## src/rtl/rob_alloc_pkg.sv

```systemverilog
// -----------------------------------------------------------------------------
// rob_alloc_pkg
// Shared processor-core sizing used by rob and rob_alloc so both agree on the
// number of reorder-buffer entries and the width of a ROB index.
//   DEF_ROB_SLOTS     : number of ROB entries (need not be a power of two)
//   DEF_ROB_IDX_BITS  : width of a ROB index, 2**DEF_ROB_IDX_BITS >= DEF_ROB_SLOTS
//   ARCH_BITS         : width of an architectural register index
//   DEF_FLUSH_CYCLES  : cycles allocation stays blocked after a clear
// -----------------------------------------------------------------------------
package rob_alloc_pkg;

    localparam int DEF_ROB_SLOTS    = 16;
    localparam int DEF_ROB_IDX_BITS = 4;
    localparam int ARCH_BITS        = 5;
    localparam int DEF_FLUSH_CYCLES = 1;

    // Even parity over a ROB index, available for protected index transport.
    function automatic logic idx_parity(input logic [DEF_ROB_IDX_BITS-1:0] idx);
        return ^idx;
    endfunction

endpackage

```

## src/rtl/rob_alloc_ptr_wrap.sv

```systemverilog
// -----------------------------------------------------------------------------
// rob_ptr_wrap
// Modulo-SLOTS index incrementer: o_idx_next = (i_idx == SLOTS-1) ? 0 : i_idx+1.
// Purely combinational; shared by the allocator tail and the rob head.
//   i_idx       in  IDX_BITS   current index (always < SLOTS)
//   o_idx_next  out IDX_BITS   next index, wrapped at SLOTS
// -----------------------------------------------------------------------------
module rob_ptr_wrap #(
    parameter int SLOTS    = 16,
    parameter int IDX_BITS = 4
) (
    input  logic [IDX_BITS-1:0] i_idx,
    output logic [IDX_BITS-1:0] o_idx_next
);

    localparam logic [IDX_BITS-1:0] LAST_IDX = IDX_BITS'(SLOTS - 1);

    // Wrap explicitly instead of relying on binary overflow: SLOTS may not be a power of two.
    always_comb begin
        o_idx_next = i_idx + {{(IDX_BITS-1){1'b0}}, 1'b1};
        if (i_idx == LAST_IDX) begin
            o_idx_next = {IDX_BITS{1'b0}};
        end else begin
            o_idx_next = i_idx + {{(IDX_BITS-1){1'b0}}, 1'b1};
        end
    end

endmodule

```

## src/rtl/rob_alloc.sv

```systemverilog
// -----------------------------------------------------------------------------
// rob_alloc
// In-order ROB slot allocator on the issue side. Hands out the tail index as
// the robIdx of each issued instruction, tracks occupancy, stalls issue when
// every slot is in flight, frees one slot per rob commit and re-synchronises
// with rob's head (index 0) on a pipeline clear.
//
// Ports
//   i_clk            clock
//   i_rst            synchronous reset, active-high, highest priority
//   i_clear          pipeline flush (same pulse that clears rob)
//   i_alloc_req      issue stage wants one slot this cycle
//   o_alloc_grant    slot granted; allocation fires on req && grant
//   o_alloc_idx      robIdx for the requesting instruction (= tail)
//   i_commit         rob retired its head entry this cycle
//   o_full           count == ROB_SLOTS
//   o_empty          count == 0
//   o_free_slots     ROB_SLOTS - count
//   o_err            sticky: commit seen while empty, cleared only by reset
//   o_stall_cycles   (ROB_ALLOC_STATS_EN) cycles with req && !grant
//   o_alloc_count    (ROB_ALLOC_STATS_EN) number of fires
//
// Optional feature macro: ROB_ALLOC_STATS_EN adds the two statistics counters.
// -----------------------------------------------------------------------------
module rob_alloc
    import rob_alloc_pkg::*;
#(
    parameter int ROB_SLOTS    = DEF_ROB_SLOTS,
    parameter int ROB_IDX_BITS = DEF_ROB_IDX_BITS,
    parameter int FLUSH_CYCLES = DEF_FLUSH_CYCLES
) (
    input  logic                    i_clk,
    input  logic                    i_rst,
    input  logic                    i_clear,
    input  logic                    i_alloc_req,
    output logic                    o_alloc_grant,
    output logic [ROB_IDX_BITS-1:0] o_alloc_idx,
    input  logic                    i_commit,
    output logic                    o_full,
    output logic                    o_empty,
    output logic [ROB_IDX_BITS:0]   o_free_slots,
`ifdef ROB_ALLOC_STATS_EN
    output logic [31:0]             o_stall_cycles,
    output logic [31:0]             o_alloc_count,
`endif
    output logic                    o_err
);

    localparam int CNT_W = ROB_IDX_BITS + 1;
    localparam int FC_W  = $clog2(FLUSH_CYCLES + 1);

    localparam logic [CNT_W-1:0] SLOTS_C = CNT_W'(ROB_SLOTS);
    localparam logic [FC_W-1:0]  FLUSH_C = FC_W'(FLUSH_CYCLES);
    localparam logic [FC_W-1:0]  FC_ONE  = FC_W'(1);

    typedef enum logic {
        ST_RUN   = 1'b0,
        ST_FLUSH = 1'b1
    } state_t;

    state_t                  r_state;
    logic [FC_W-1:0]         r_flush_cnt;
    logic [ROB_IDX_BITS-1:0] r_tail;
    logic [CNT_W-1:0]        r_count;
    logic                    r_full;
    logic                    r_empty;
    logic [CNT_W-1:0]        r_free;
    logic                    r_err;

    state_t                  w_state_next;
    logic [FC_W-1:0]         w_flush_next;
    logic [ROB_IDX_BITS-1:0] w_tail_inc;
    logic [ROB_IDX_BITS-1:0] w_tail_next;
    logic [CNT_W-1:0]        w_count_next;
    logic                    w_err_next;
    logic                    w_grant;
    logic                    w_fire;
    logic                    w_dec;

    rob_ptr_wrap #(
        .SLOTS    (ROB_SLOTS),
        .IDX_BITS (ROB_IDX_BITS)
    ) u_tail_wrap (
        .i_idx      (r_tail),
        .o_idx_next (w_tail_inc)
    );

    // Grant depends only on registered state plus clear, never on the request, and
    // uses the registered full flag so a same-cycle commit cannot bypass a full ROB.
    assign w_grant = (r_state == ST_RUN) && !r_full && !i_clear;
    assign w_fire  = i_alloc_req && w_grant;

    // Next-state for tail, occupancy, sticky error and the flush FSM.
    always_comb begin
        w_state_next = r_state;
        w_flush_next = r_flush_cnt;
        w_tail_next  = r_tail;
        w_count_next = r_count;
        w_err_next   = r_err;
        w_dec        = i_commit && (r_count != {CNT_W{1'b0}});

        if (i_clear) begin
            // Alloc and commit in the clear cycle are discarded; err keeps its value.
            w_tail_next  = {ROB_IDX_BITS{1'b0}};
            w_count_next = {CNT_W{1'b0}};
            w_err_next   = r_err;
        end else begin
            w_tail_next  = w_fire ? w_tail_inc : r_tail;
            w_count_next = r_count + CNT_W'(w_fire) - CNT_W'(w_dec);
            w_err_next   = r_err | (i_commit && (r_count == {CNT_W{1'b0}}));
        end

        case (r_state)
            ST_RUN: begin
                if (i_clear) begin
                    w_state_next = ST_FLUSH;
                    w_flush_next = FLUSH_C;
                end else begin
                    w_state_next = ST_RUN;
                    w_flush_next = r_flush_cnt;
                end
            end
            ST_FLUSH: begin
                if (i_clear) begin
                    w_state_next = ST_FLUSH;
                    w_flush_next = FLUSH_C;
                end else if (r_flush_cnt == FC_ONE) begin
                    w_state_next = ST_RUN;
                    w_flush_next = r_flush_cnt;
                end else begin
                    w_state_next = ST_FLUSH;
                    w_flush_next = r_flush_cnt - FC_ONE;
                end
            end
            default: begin
                w_state_next = ST_FLUSH;
                w_flush_next = FLUSH_C;
            end
        endcase
    end

    // Tail, count, FSM and status flags; flags are decoded from the next count so
    // they are registered and line up with r_count.
    always_ff @(posedge i_clk) begin
        if (i_rst) begin
            r_state     <= ST_FLUSH;
            r_flush_cnt <= FLUSH_C;
            r_tail      <= {ROB_IDX_BITS{1'b0}};
            r_count     <= {CNT_W{1'b0}};
            r_full      <= 1'b0;
            r_empty     <= 1'b1;
            r_free      <= SLOTS_C;
            r_err       <= 1'b0;
        end else begin
            r_state     <= w_state_next;
            r_flush_cnt <= w_flush_next;
            r_tail      <= w_tail_next;
            r_count     <= w_count_next;
            r_full      <= (w_count_next == SLOTS_C);
            r_empty     <= (w_count_next == {CNT_W{1'b0}});
            r_free      <= SLOTS_C - w_count_next;
            r_err       <= w_err_next;
        end
    end

`ifdef ROB_ALLOC_STATS_EN
    logic [31:0] r_stall_cycles;
    logic [31:0] r_alloc_count;

    // Free-running statistics; only reset clears them, clear does not.
    always_ff @(posedge i_clk) begin
        if (i_rst) begin
            r_stall_cycles <= 32'd0;
            r_alloc_count  <= 32'd0;
        end else begin
            r_stall_cycles <= (i_alloc_req && !w_grant) ? (r_stall_cycles + 32'd1) : r_stall_cycles;
            r_alloc_count  <= w_fire ? (r_alloc_count + 32'd1) : r_alloc_count;
        end
    end

    assign o_stall_cycles = r_stall_cycles;
    assign o_alloc_count  = r_alloc_count;
`endif

    assign o_alloc_grant = w_grant;
    assign o_alloc_idx   = r_tail;
    assign o_full        = r_full;
    assign o_empty       = r_empty;
    assign o_free_slots  = r_free;
    assign o_err         = r_err;

endmodule

```

## config.mk

```make
export PLATFORM = ihp-sg13g2
export DESIGN_NAME = rob_alloc
export DESIGN_NICKNAME = d
export VERILOG_FILES = /design/src/rtl/rob_alloc_pkg.sv /design/src/rtl/rob_alloc_ptr_wrap.sv /design/src/rtl/rob_alloc.sv
export SDC_FILE = /design/constraint.sdc
export NUM_CORES = 1
export LEC_CHECK = 0
export BUFFER_PORTS_ARGS = -buffer_cell sg13g2_buf_2
export CAP_MARGIN = 30
export CORE_ASPECT_RATIO = 0.75
export CORE_UTILIZATION = 35
export CTS_BUF_LIST = sg13g2_buf_4
export CTS_CLUSTER_SIZE = 7
export DETAILED_ROUTE_END_ITERATION = 6
export GPL_TIMING_DRIVEN = 0
export PLACE_DENSITY = 0.55
export SLEW_MARGIN = 10
export SYNTH_ARGS = -nofsm -noshare
export SYNTH_HDL_FRONTEND = slang
export SYNTH_SLANG_ARGS = --single-unit
```

## constraint.sdc

```tcl
create_clock -name i_clk -period 2.18 [get_ports i_clk]
set_input_delay 0.218 -clock i_clk [delete_from_list [all_inputs] [get_ports i_clk]]
set_output_delay 0.218 -clock i_clk [all_outputs]
set_load 0.02 [all_outputs]
```

* After elaboration in Yosys (flattened, before gate mapping) *
Cells that the tools add are included.

cells by class
  add/sub/neg operators = 5
  equal/unequal tests = 3
  muxes and demuxes = 10
  bitwise gates (word level) = 2
  reduce and logical (&&, ||, !) cells = 11

operators with widths
  cell                                          number
  logical NOT 5 bit                             2
  two-way mux 1 bit                             6
  adder 5 x 1 -> 5 bit                          1
  equality test 5 bit, second input constant    1
  logical AND 1 bit                             5
  two-way mux 5 bit                             1
  nonzero test 5 bit                            1
  subtractor 5 x 1 -> 5 bit                     1
  subtractor 5 bit, first input constant        1
  adder 4 x 1 -> 4 bit, second input constant   1
  equality test 4 bit, second input constant    1
  two-way mux 4 bit                             1
  case mux 1 bit (2 select lines)               2
  logical NOT 1 bit                             2
  inequality test 2 bit, second input constant  1
  OR reduction 2 bit                            1
  inverter 1 bit                                1
  bitwise OR 1 bit                              1
  subtractor 1 bit, second input constant       1

word-level totals
  bits in registers = 19
  logic and storage cells = 39

* Longest topological paths before layout *
Gate-level depths: netlist of the first run.

  depth after elaboration = 8
  mapped depth = 8

* By module *
From an unflattened synthesis of the first run, not the netlist that was laid out.

second synthesis, totals
  cells, all modules = 108
  area total of the unflattened synthesis = 1701.9 um2

by module, submodules not included
  module        times used  cells each  area an instance (um2)  seq. area each (um2)
  rob_alloc     1           102         1636.6                  832.8
  rob_ptr_wrap  1           6           65.3                    0.0

* Least setup slack after synthesis of the first run *
No wires, ideal clock.

  kind = input-to-reg
  start = in i_clear
  end = reg r_free[3] (netlist: o_free_slots[3])
  library setup time = 0.119 ns
  arrival time = 1.112 ns
  data required time = 2.061 ns
  path slack = 0.949 ns
  cell stages on the path = 7
  buffers on the path = 0
  cells stage by stage = or3_2 > inv_4 > nand2_2 > xnor2_1 > a221oi_1 > xnor2_1 > nor2_1

on the way
  word-level cells in the longest chain between the ends = 7

RTL lines
  element                    line              RTL
  start: declaration         rob_alloc.sv:34   input logic i_clear,
  logical NOT 1 bit          rob_alloc.sv:90   assign w_grant = (r_state == ST_RUN) && !r_full && !i_clear;
  logical AND 1 bit          rob_alloc.sv:90
  net o_alloc_grant          rob_alloc.sv:36   output logic o_alloc_grant,
  logical AND 1 bit          rob_alloc.sv:91   assign w_fire = i_alloc_req && w_grant;
  adder 5 x 1 -> 5 bit       rob_alloc.sv:109  w_count_next = r_count + CNT_W'(w_fire) - CNT_W'(w_dec);
  subtractor 5 x 1 -> 5 bit  rob_alloc.sv:109
  two-way mux 5 bit          rob_alloc.sv:102  if (i_clear) begin
  subtractor 5 bit           rob_alloc.sv:161  r_free <= SLOTS_C - w_count_next;
  end signal: assignment     rob_alloc.sv:161
  end: declaration           rob_alloc.sv:67   logic [CNT_W-1:0] r_free;

The timed path passes the listed nets, and every way through them passes these cells.
A chain may end at the register's enable or synchronous reset.

* Final worst setup path of the first run *
  start = reg r_state
  end = reg r_free[4] (netlist: o_free_slots[4])

on the way
  word-level cells in the longest chain between the ends = 8

RTL lines
  element                          line              RTL
  start: declaration               rob_alloc.sv:61   state_t r_state;
  start signal: assignment         rob_alloc.sv:155  r_state <= w_state_next;
  inverter 1 bit                   -
  logical AND 1 bit (2 in series)  rob_alloc.sv:90
  logical AND 1 bit                rob_alloc.sv:91
  adder 5 x 1 -> 5 bit             rob_alloc.sv:109
  subtractor 5 x 1 -> 5 bit        rob_alloc.sv:109
  two-way mux 5 bit                rob_alloc.sv:102
  subtractor 5 bit                 rob_alloc.sv:161

Every way passes these cells.

==> qor.yml, run 1 <==
antenna_found_initial: 0
fin_crit_ps: 1412
ff2ff_setup_slack_ps: 770
end_kind: "register"
drc: 0
drt_iter0_drc: 59
peakVddDrop_mv: 2.944
hpwl_um: 2448
grtUsageTotal_pct: 4.081
row_count: 16
final_layout_size_suffix_gt1_share_pct: 20.36
setup_viol: 0
synth_cell_types: 31
rsz0062_at_grt: "no"
synth_cells: 120
insertion_delay_ps: 190
diodes: 0
hold_end: "o_err$_SDFFE_PP0N_"
dr_wl_metal3_um: 1459
gr-total-overflow: 0
cts_hold_buf: 0
vias_per_cell: 5.323
root_buffer: "buf_4"
ctsResizeCount: 0
drv_slew: 0
die_x_um: 119.2
initial_core_util_pct: 36.85
fmax_mhz: 708.5
vias: 889
maxCapViolCount: 0
fanout_violations: 0
finalSetupTns_ps: 0
fin_hold_ws_ps: 153.2
clock_skew_ps: 2.109
cts-buffers-inserted: 5
ys_seq_area_share_pct: 44.74
drt-metal2-wl_um: 1631
cts_setup_buffers: 0
final_antenna_net_count: 0
io_pins: 18
cts_tree: "built"
dr.pass1.iters: 4
worst_pin_slew_ps: 298.7
final_net_count: 171
crit_type: "register to register"
post_drt_wl_per_cell_um: 18.61
grt_max_degree: 9
die_area_um2: 11700
grt_pass1_vias: 923
p_per_area_nw_per_um2: 272.5
ys_ff_latch: 17
final_common_cell: "nor2_1"
worstPathRequired_ps: 2240
finalCritPeriodShare_pct: 64.75
hp-start: "i_rst"
leakage_nw: 181.0
netlist_area_um2: 1862
crit_arrival_ps: 1470
h-tree-depth: 2
status: "finished, final reports clean"
clk_pin_slew_ps: 40
synth-main-ff-cell: "dfrbpq_1"
hold_violations: 0
area_growth_pct: 21.64
crit_fanout: 8
r2r_start: "r_state$_SDFF_PP1_"
reg2regPathDepth: 8
ctsLongestPathBuffers: 2
routed_wl_um: 3108
grt_first_pass_wirelength_um: 5148
gp_congestion: 0.4748
core_area_um2: 5051
wl_metal4_um: 17
die_y_um: 98.16
synth_area_per_cell_um2: 15.51
start_kind: "register"
portBuffers: 17
synth_warnings: 1
holdCritPathClass: "primary input to register"
hold_depth: 2
final_cell_mix: "nor2_1 (24), buf_2 (19), dfrbpq_1 (17), tiehi (17), o21ai_1 (9)"
tap_cells: 0
slew_headroom_pct: 88.09
r2r-end: "o_free_slots[4]$_SDFF_PP1_"
clock-sinks: 17
area by class of cell:
cell class | instances | area (um2)
fillers | 328 | 2787
multi-input cells | 89 | 872.7
flip-flops and latches | 17 | 832.8
repair buffers | 23 | 197.8
tie cells | 17 | 123.4
plain buffers | 8 | 116.1
clock buffers | 5 | 72.58
inverters | 5 | 32.66
clock inverters | 3 | 16.33
logic make-up after synthesis:
group / count (synthesis) / synth area share [%]
simple gates: 55 / 25.93
compound gates: 23 / 12.17
buf+inv: 13 / 7.993
other cells: 1 / 0.3899
flops: 17 / 44.74
xor+xnor: 10 / 7.798
mux: 1 / 0.9748
report_power, final:
part	internal [mW]	total, mW	switching (mW)
sequential	0.419	0.420	0.000953
clock	0.0883	0.164	0.0761
combinational	0.0122	0.0326	0.0204
total	0.520	0.617	0.0974
worst max-delay path by stage:
stage                                 endpoint                from  slack [ps]  depth (start not counted)
finish              o_free_slots[4]$_SDFF_PP1_  r_state$_SDFF_PP1_         770                          8
global route        o_free_slots[3]$_SDFF_PP0_   o_full$_SDFF_PP0_         620                          8
CTS                 o_free_slots[4]$_SDFF_PP1_   o_full$_SDFF_PP0_         750                          8
detailed placement  o_free_slots[4]$_SDFF_PP1_             i_clear         640                          9
global placement    o_free_slots[3]$_SDFF_PP0_             i_clear         790                          8
floorplan           o_free_slots[3]$_SDFF_PP0_             i_clear         950                          7
critical path, cell delays in order (launching register included):
cell and delay, ps:
dfrbpq_1 170, or3_2 210, nor2_2 100, buf_8 90
buf_1 150, nor2_1 80, a221oi_1 270, nor2_1 110
o21ai_1 90
cells in the mapped netlist, types with 3 or more instances:
master / n / area share [%]
a21oi_1: 7 / 3.4
a22oi_1: 5 / 2.9
and2_1: 5 / 2.4
buf_4: 3 / 2.3
dfrbpq_1: 17 / 45
inv_1: 4 / 1.2
nand3_1: 3 / 1.5
nand4_1: 3 / 1.8
nor2_1: 24 / 9.4
nor2b_1: 3 / 1.5
nor3_1: 5 / 2.4
o21ai_1: 9 / 4.4
or2_1: 3 / 1.5
xnor2_1: 6 / 4.7
xor2_1: 4 / 3.1
layer usage:
layer,track usage [%],part of all wire (%)
Metal5,0,0
Metal3,6.632,47
Metal4,0,0.55
Metal2,10.15,52
registers in the layout, indices dropped and copies added (netlist names):
signal        flops
o_err             1
o_alloc_idx       4
r_state           1
o_full            1
r_count           5
o_free_slots      4
o_empty           1
metrics by stage:
| step | instance area [um2] | worst slack (ps) | utilization, % | total power, mW | cells |
|---|---|---|---|---|---|
| floorplan | 1978 | 948.8 | - | 0.4461 | 136 |
| global placement | 2132 | 786.3 | 42.21 | 0.4566 | 153 |
| detailed placement | 2175 | 635.7 | 43.07 | 0.4569 | 159 |
| CTS | 2264 | 750.9 | 44.83 | 0.6236 | 167 |
| global route | 2264 | 619.4 | 44.83 | 0.6418 | 167 |
| finish | 2264 | 768.5 | 44.83 | 0.6171 | 167 |
(Power assumes the default switching activity.)
==> run 2: changes to the inputs <==
--- a/config.mk
+++ b/config.mk
@@ -13,7 +13,7 @@
 export CTS_CLUSTER_SIZE = 7
 export DETAILED_ROUTE_END_ITERATION = 6
 export GPL_TIMING_DRIVEN = 0
-export PLACE_DENSITY = 0.55
+export PLACE_DENSITY = 0.57
 export SLEW_MARGIN = 10
 export SYNTH_ARGS = -nofsm -noshare
 export SYNTH_HDL_FRONTEND = slang
==> constraint.sdc (replaced) <==
create_clock -name i_clk -period 1.2 [get_ports i_clk]
set_input_delay 0.12 -clock i_clk [delete_from_list [all_inputs] [get_ports i_clk]]
set_output_delay 0.12 -clock i_clk [all_outputs]
set_load 0.02 [all_outputs]
==> run 2 against run 1 <==
Net effect:
- flip-flop and latch count unchanged
- non-clock buffer count rose by 16
- clock skew is essentially flat
- global-route usage up 0.28 points
- critical path type unchanged
- largest cell class unchanged
- largest power group unchanged
==> qor.yml, run 2 (synthesis results as in run 1) <==
status: "finished, final reports clean"
end_kind: "register"
final_cell_mix: "nor2_1 (24), buf_2 (21), buf_1 (20)"
h-tree-depth: 2  # unchanged
slew_headroom_pct: 92.88  # +4.8 points
top_layer: "Metal4"
die_area_um2: 11700  # unchanged
cpLargestDelayFamily: "simple AND/OR/NAND/NOR gates"
path_cells: "or3_2, nor2_2, buf_1, mux2_1, a22oi_1, or3_1, o21ai_1"
rsz0062_at_grt: "yes"
grt_max_degree: 9  # unchanged
worstPathRequired_ps: 1270  # -970 ps
instances_no_fill: 183  # +9.6%
maxCapViolCount: 0  # unchanged
diodes: 0  # unchanged
vias_per_cell: 5.284  # -0.74%
fmax_mhz: 862.3  # +22%
drt_iter0_drc: 142  # +140%
peakVddDrop_mv: 4.041  # +37%
grt_pass1_vias: 929  # +0.65%
placed_cells: 159  # unchanged
dr_wl_metal3_um: 1423  # -2.5%
regMostFlops: "r_count"
wl_metal4_um: 114  # +570%
crit_type: "register to register"
final_net_count: 187  # +9.4%
portBuffers: 17  # unchanged
clk_pin_slew_ps: 40  # about the same
io_pins: 18  # unchanged
start_kind: "register"
grt_first_pass_wirelength_um: 5515  # +7.1%
antenna_found_initial: 0  # unchanged
ctsLongestPathBuffers: 2  # unchanged
final_common_cell: "nor2_1"
fin_hold_ws_ps: 52.86  # -100.3 ps
cts_hold_buf: 0  # unchanged
root_buffer: "buf_4"
drt-metal2-wl_um: 1810  # +11%
insertion_delay_ps: 190  # about the same
worst_pin_slew_ps: 178.4  # -120.3 ps
final_antenna_net_count: 0  # unchanged
setup_viol: 0  # unchanged
gp_congestion: 0.4725  # -0.48%
largest_register_ffs: 5  # unchanged
holdCritPathClass: "primary input to register"
initial_core_util_pct: 36.85  # unchanged
p_per_area_nw_per_um2: 467.7  # +72%
clock_skew_ps: 2.518  # +0.4086 ps
crit_fanout: 3  # -5
final_layout_size_suffix_gt1_share_pct: 21.86  # +1.5 points
finalSetupTns_ps: 0  # unchanged
fanout_violations: 0  # unchanged
grtUsageTotal_pct: 4.356  # +0.28 points
finalCritPeriodShare_pct: 96.64  # +32 points
die_x_um: 119.2  # unchanged
hpwl_um: 2523  # +3.1%
area_growth_pct: 29.63
row_count: 16  # unchanged
hold_violations: 0  # unchanged
gr-total-overflow: 0  # unchanged
path_buf_inv: 1  # -1
nFillCells: 324  # -1.2%
clock-sinks: 17  # unchanged
fin_util_pct: 47.77  # +2.9 points
core_area_um2: 5051  # unchanged
fin_total_pwr_mw: 1.129  # +83%
vias: 967  # +8.8%
crit_arrival_ps: 1230  # -240 ps
dr.pass1.iters: 4  # unchanged
die_y_um: 98.16  # unchanged
cts-buffers-inserted: 5  # unchanged
leakage_nw: 172.3  # -4.8%
slowest_delay_ps: 200  # -70 ps
routed_wl_um: 3348  # +7.7%
drc: 0  # unchanged
tap_cells: 0  # unchanged
cts_tree: "built"
slowest_stage: "or3_2"
fin_crit_ps: 1160  # -251.8 ps
drv_slew: 0  # unchanged
post_drt_wl_per_cell_um: 18.30  # -1.7%
run 2: cell count changes in the layout (fill, tap and decap cells not counted):
cell and delta:
buf_2 +2, nor2b_2 +1, nor3_2 +1, buf_1 +13, dfrbpq_2 +1, nor3_1 -1, nor2b_1 -1, buf_8 +1
dfrbpq_1 -1
run 2: layout make-up:
| cell class | count | area [um2] | share of cell area, % |
|---|---|---|---|
| repair buffers | 40 | 357.4 | 14.81 |
| plain buffers | 7 | 92.53 | 3.835 |
| inverters | 5 | 32.66 | 1.353 |
| tie cells | 17 | 123.4 | 5.113 |
| clock buffers | 5 | 72.58 | 3.008 |
| multi-input cells | 89 | 883.6 | 36.62 |
| clock inverters | 3 | 16.33 | 0.6767 |
| flip-flops and latches | 17 | 834.6 | 34.59 |
run 2: worst register-to-register path, stage delays in order (launching register included):
cell and delay (ps):
dfrbpq_1 170, or3_2 200, nor2_2 90, buf_1 120
mux2_1 180, a22oi_1 110, or3_1 110, o21ai_1 60
run 2: where the power goes:
| part | internal [mW] | total, mW | switching [mW] |
|---|---|---|---|
| registers | 0.761 | 0.763 | 0.00163 |
| clock network | 0.160 | 0.299 | 0.139 |
| logic | 0.0261 | 0.0662 | 0.0401 |
run 2: layer usage:
layer	track usage [%]	vias up
Metal1	-	528
Metal4	0	0
Metal2	11.73	410
Metal5	0	-
Metal3	6.416	29
run 2: path summary, 6_finish.rpt:
kind | from | endpoint | slack, ps | cells after the start
worst max-delay path | r_state$_SDFF_PP1_ | o_free_slots[4]$_SDFF_PP1_ | 40 | 7
worst max register to register | r_state$_SDFF_PP1_ | o_free_slots[4]$_SDFF_PP1_ | 40 | 7
worst min register to register | o_err$_SDFFE_PP0N_ | o_err$_SDFFE_PP0N_ | 290 | 2
worst min-delay path | i_rst | o_err$_SDFFE_PP0N_ | 50 | 2
run 2: through the flow:
stage / worst slack [ps] / area (um2)
floorplan: -18.44 / 1980
global placement: -75.42 / 2134
detailed placement: -236.0 / 2177
CTS: 0.7463 / 2306
global route: -102.7 / 2413
finish: 40.31 / 2413
run 2: timing repair:
item / 4_1_cts / 5_1_grt
endpoints found under the setup margin: 10 / 8
setup buffers: 5 / 12
pin swaps: 5 / 8
gates resized for setup: 6 / 3
==> run 3: changes to the inputs <==
--- a/config.mk
+++ b/config.mk
@@ -7,14 +7,14 @@
 export LEC_CHECK = 0
 export BUFFER_PORTS_ARGS = -buffer_cell sg13g2_buf_2
 export CAP_MARGIN = 30
-export CORE_ASPECT_RATIO = 0.75
 export CORE_UTILIZATION = 35
 export CTS_BUF_LIST = sg13g2_buf_4
 export CTS_CLUSTER_SIZE = 7
 export DETAILED_ROUTE_END_ITERATION = 6
 export GPL_TIMING_DRIVEN = 0
-export PLACE_DENSITY = 0.57
+export PLACE_DENSITY = 0.58
 export SLEW_MARGIN = 10
 export SYNTH_ARGS = -nofsm -noshare
 export SYNTH_HDL_FRONTEND = slang
+export SYNTH_HIERARCHICAL = 1
 export SYNTH_SLANG_ARGS = --single-unit
==> run 3 against run 2 <==
Net effect:
- worst setup slack lost 86 ps
- non-clock buffer count shrank 17
- largest power group unchanged
- highest routed layer unchanged
- routed wire length shrank 12%
- the run now ends with setup timing unresolved
- critical path depth grew 1
- worst hold slack gained 3.7 ps
- flip-flop and latch count is the same
- critical path type unchanged
- utilization shrank 2.0 points
==> qor.yml, run 3 <==
status: "finished, violations left"
violations: "setup timing"
clock_skew_ps: 2.626  # +0.1078 ps
grt_first_pass_wirelength_um: 4960  # -10%
portBuffers: 17  # unchanged
crit_fanout: 4  # +1
final_cell_mix: "buf_2 (19), nand2_1 (17), tiehi (17)"
yosysTopAreaCell: "dfrbpq_1"
fin_util_pct: 45.76  # -2.0 points
drt_iter0_drc: 67  # -53%
core_area_um2: 4703  # -6.9%
clock-sinks: 17  # unchanged
finalCritPeriodShare_pct: 103.8  # +7.1 points
gp_congestion: 0.4637  # -1.9%
wl_metal4_um: 67  # -41%
fin_ws_ps: -45.45  # -85.75 ps
final_common_cell: "buf_2"
regMostFlops: "r_count"
crit_type: "register to register"
fmax_mhz: 802.9  # -6.9%
finalSetupTns_ps: -96.87  # -96.87 ps
antenna_found_initial: 0  # unchanged
vias_per_cell: 5.220  # -1.2%
ctsLongestPathBuffers: 2  # unchanged
root_buffer: "buf_4"
grtUsageTotal_pct: 4.330  # -0.026 points
initial_core_util_pct: 36.19  # -0.67 points
place_worst_setup_slack_ps: -156.1  # +79.91 ps
end_kind: "register"
crit_arrival_ps: 1310  # +80 ps
row_count: 18  # +2
netlist_area_um2: 1702  # -8.6%
start_kind: "register"
cts-buffers-inserted: 5  # unchanged
die_area_um2: 10970  # -6.3%
drv_slew: 0  # unchanged
yosys-top-cells-count: "dfrbpq_1 (17), nand2_1 (17), a21oi_1 (11)"
hold_violations: 0  # unchanged
gr-total-overflow: 0  # unchanged
synthTopCellsByArea: "dfrbpq_1 (49%), nand2_1 (7.2%), a21oi_1 (5.9%), mux2_1 (4.3%), nor2_1 (3.4%)"
vias: 830  # -14%
diodes: 0  # unchanged
die_y_um: 104.7  # +6.7%
insertion_delay_ps: 180  # about the same
cts_tree: "built"
final_layout_size_suffix_gt1_share_pct: 20.13  # -1.7 points
leakage_nw: 167.2  # -2.9%
routed_wl_um: 2962  # -12%
io_pins: 18  # unchanged
synth_cells: 108  # -10%
synth_cell_types: 28  # -9.7%
drt-metal2-wl_um: 1518  # -16%
tap_cells: 0  # unchanged
ys_seq_area_share_pct: 48.93  # +4.2 points
synth_top_area_share_pct: 48.93  # +4.2 points
dr.pass1.iters: 4  # unchanged
p_per_area_nw_per_um2: 517.2  # +11%
maxCapViolCount: 0  # unchanged
final_design_area_no_fill_um2: 2152  # -11%
grt_pass1_vias: 821  # -12%
fin_crit_ps: 1245  # +85.75 ps
fin_total_pwr_mw: 1.113  # -1.4%
ys_ff_latch: 17  # unchanged
dr_wl_metal3_um: 1376  # -3.3%
grt_max_degree: 9  # unchanged
area_growth_pct: 26.44
largest_register_ffs: 5  # unchanged
synth_warnings: 4  # +3
placed_area_um2: 1989  # -8.7%
fanout_violations: 0  # unchanged
hpwl_um: 2294  # -9.0%
synth-main-ff-cell: "dfrbpq_1"
rsz0062_at_grt: "yes"
post_drt_wl_per_cell_um: 18.63  # +1.8%
drc: 0  # unchanged
h-tree-depth: 2  # unchanged
die_x_um: 104.7  # -12%
slew_headroom_pct: 92.85  # about the same
worst_pin_slew_ps: 179.2  # +0.7658 ps
worstPathRequired_ps: 1270  # about the same
clk_pin_slew_ps: 40  # about the same
setup_viol: 3  # +3
final_net_count: 163  # -13%
final_antenna_net_count: 0  # unchanged
cts_hold_buf: 0  # unchanged
holdCritPathClass: "primary input to register"
peakVddDrop_mv: 4.366  # +8.0%
synth_area_per_cell_um2: 15.76  # +1.6%
-- run 3: cell count changes after synthesis, sizes merged, moves of 3 or more --
| cell | delta |
|---|---|
| o21ai | -4 |
| nor3 | -3 |
| nor2 | -16 |
| nand2 | +15 |
| buf | -5 |
| a21oi | +4 |
| a22oi | -5 |
| mux2 | +3 |
-- run 3: path summary, 6_finish.rpt --
path | slack (ps) | startpoint | to | cells past startpoint
worst min register to register | 300 | o_err$_SDFFE_PP0N_ | o_err$_SDFFE_PP0N_ | 2
worst max-delay path | -50 | r_state$_SDFF_PP1_ | o_free_slots[4]$_SDFF_PP1_ | 8
worst min-delay path | 60 | i_rst | o_err$_SDFFE_PP0N_ | 2
worst max register to register | -50 | r_state$_SDFF_PP1_ | o_free_slots[4]$_SDFF_PP1_ | 8
-- run 3: critical path, stage by stage, from the launching register on --
cell	delay, ps
dfrbpq_1	180
or3_2	200
inv_4	40
nand4_1	120
buf_2	120
mux2_1	130
o21ai_1	80
or2_1	130
mux2_1	110
-- run 3: through the flow --
stage | instances | hold WS (ps)
3_3_place_gp | 141 | 248.1
5_1_grt | 159 | 43.79
4_1_cts | 156 | 52.57
3_5_place_dp | 143 | 248.2
6_report | 159 | 56.54
2_1_floorplan | 124 | 175.9
-- run 3: cell families (layout without fill, tap and decap cells) --
logic type	Yosys count	after routing	share of synthesized area, %
simple gates	50	50	25.80
compound gates	20	20	11.62
flops	17	17	48.93
buf+inv	10	45	3.838
xor+xnor	6	6	5.117
mux	4	4	4.264
other cells	1	17	0.4264
-- run 3: where the power goes --
group	internal, mW	switching [mW]	total (mW)
combinational	0.0198	0.0362	0.0560
sequential	0.761	0.00213	0.763
clock	0.160	0.133	0.294
total	0.941	0.171	1.11
-- run 3: per-layer routing --
metal | GRT usage (%) | share of wire, % | up-vias
Metal3 | 7.214 | 46 | 16
Metal2 | 10.51 | 51 | 359
Metal1 | - | - | 455
Metal4 | 0 | 2.3 | 0
Metal5 | 0 | 0 | -
-- run 3: cell type report --
cell class	count	area, um2
clock buffers	5	72.58
inverters	7	43.55
tie cells	17	123.4
plain buffers	3	23.59
clock inverters	3	16.33
flip-flops and latches	17	836.4
repair buffers	27	235.9
multi-input cells	80	800.2
fillers	295	2551
-- run 3: repair_timing --
action,CTS,global route
setup buffers,5,3
endpoints found under the setup margin,6,9
gates cloned,0,0
pin swaps,3,3
resized for setup,4,2
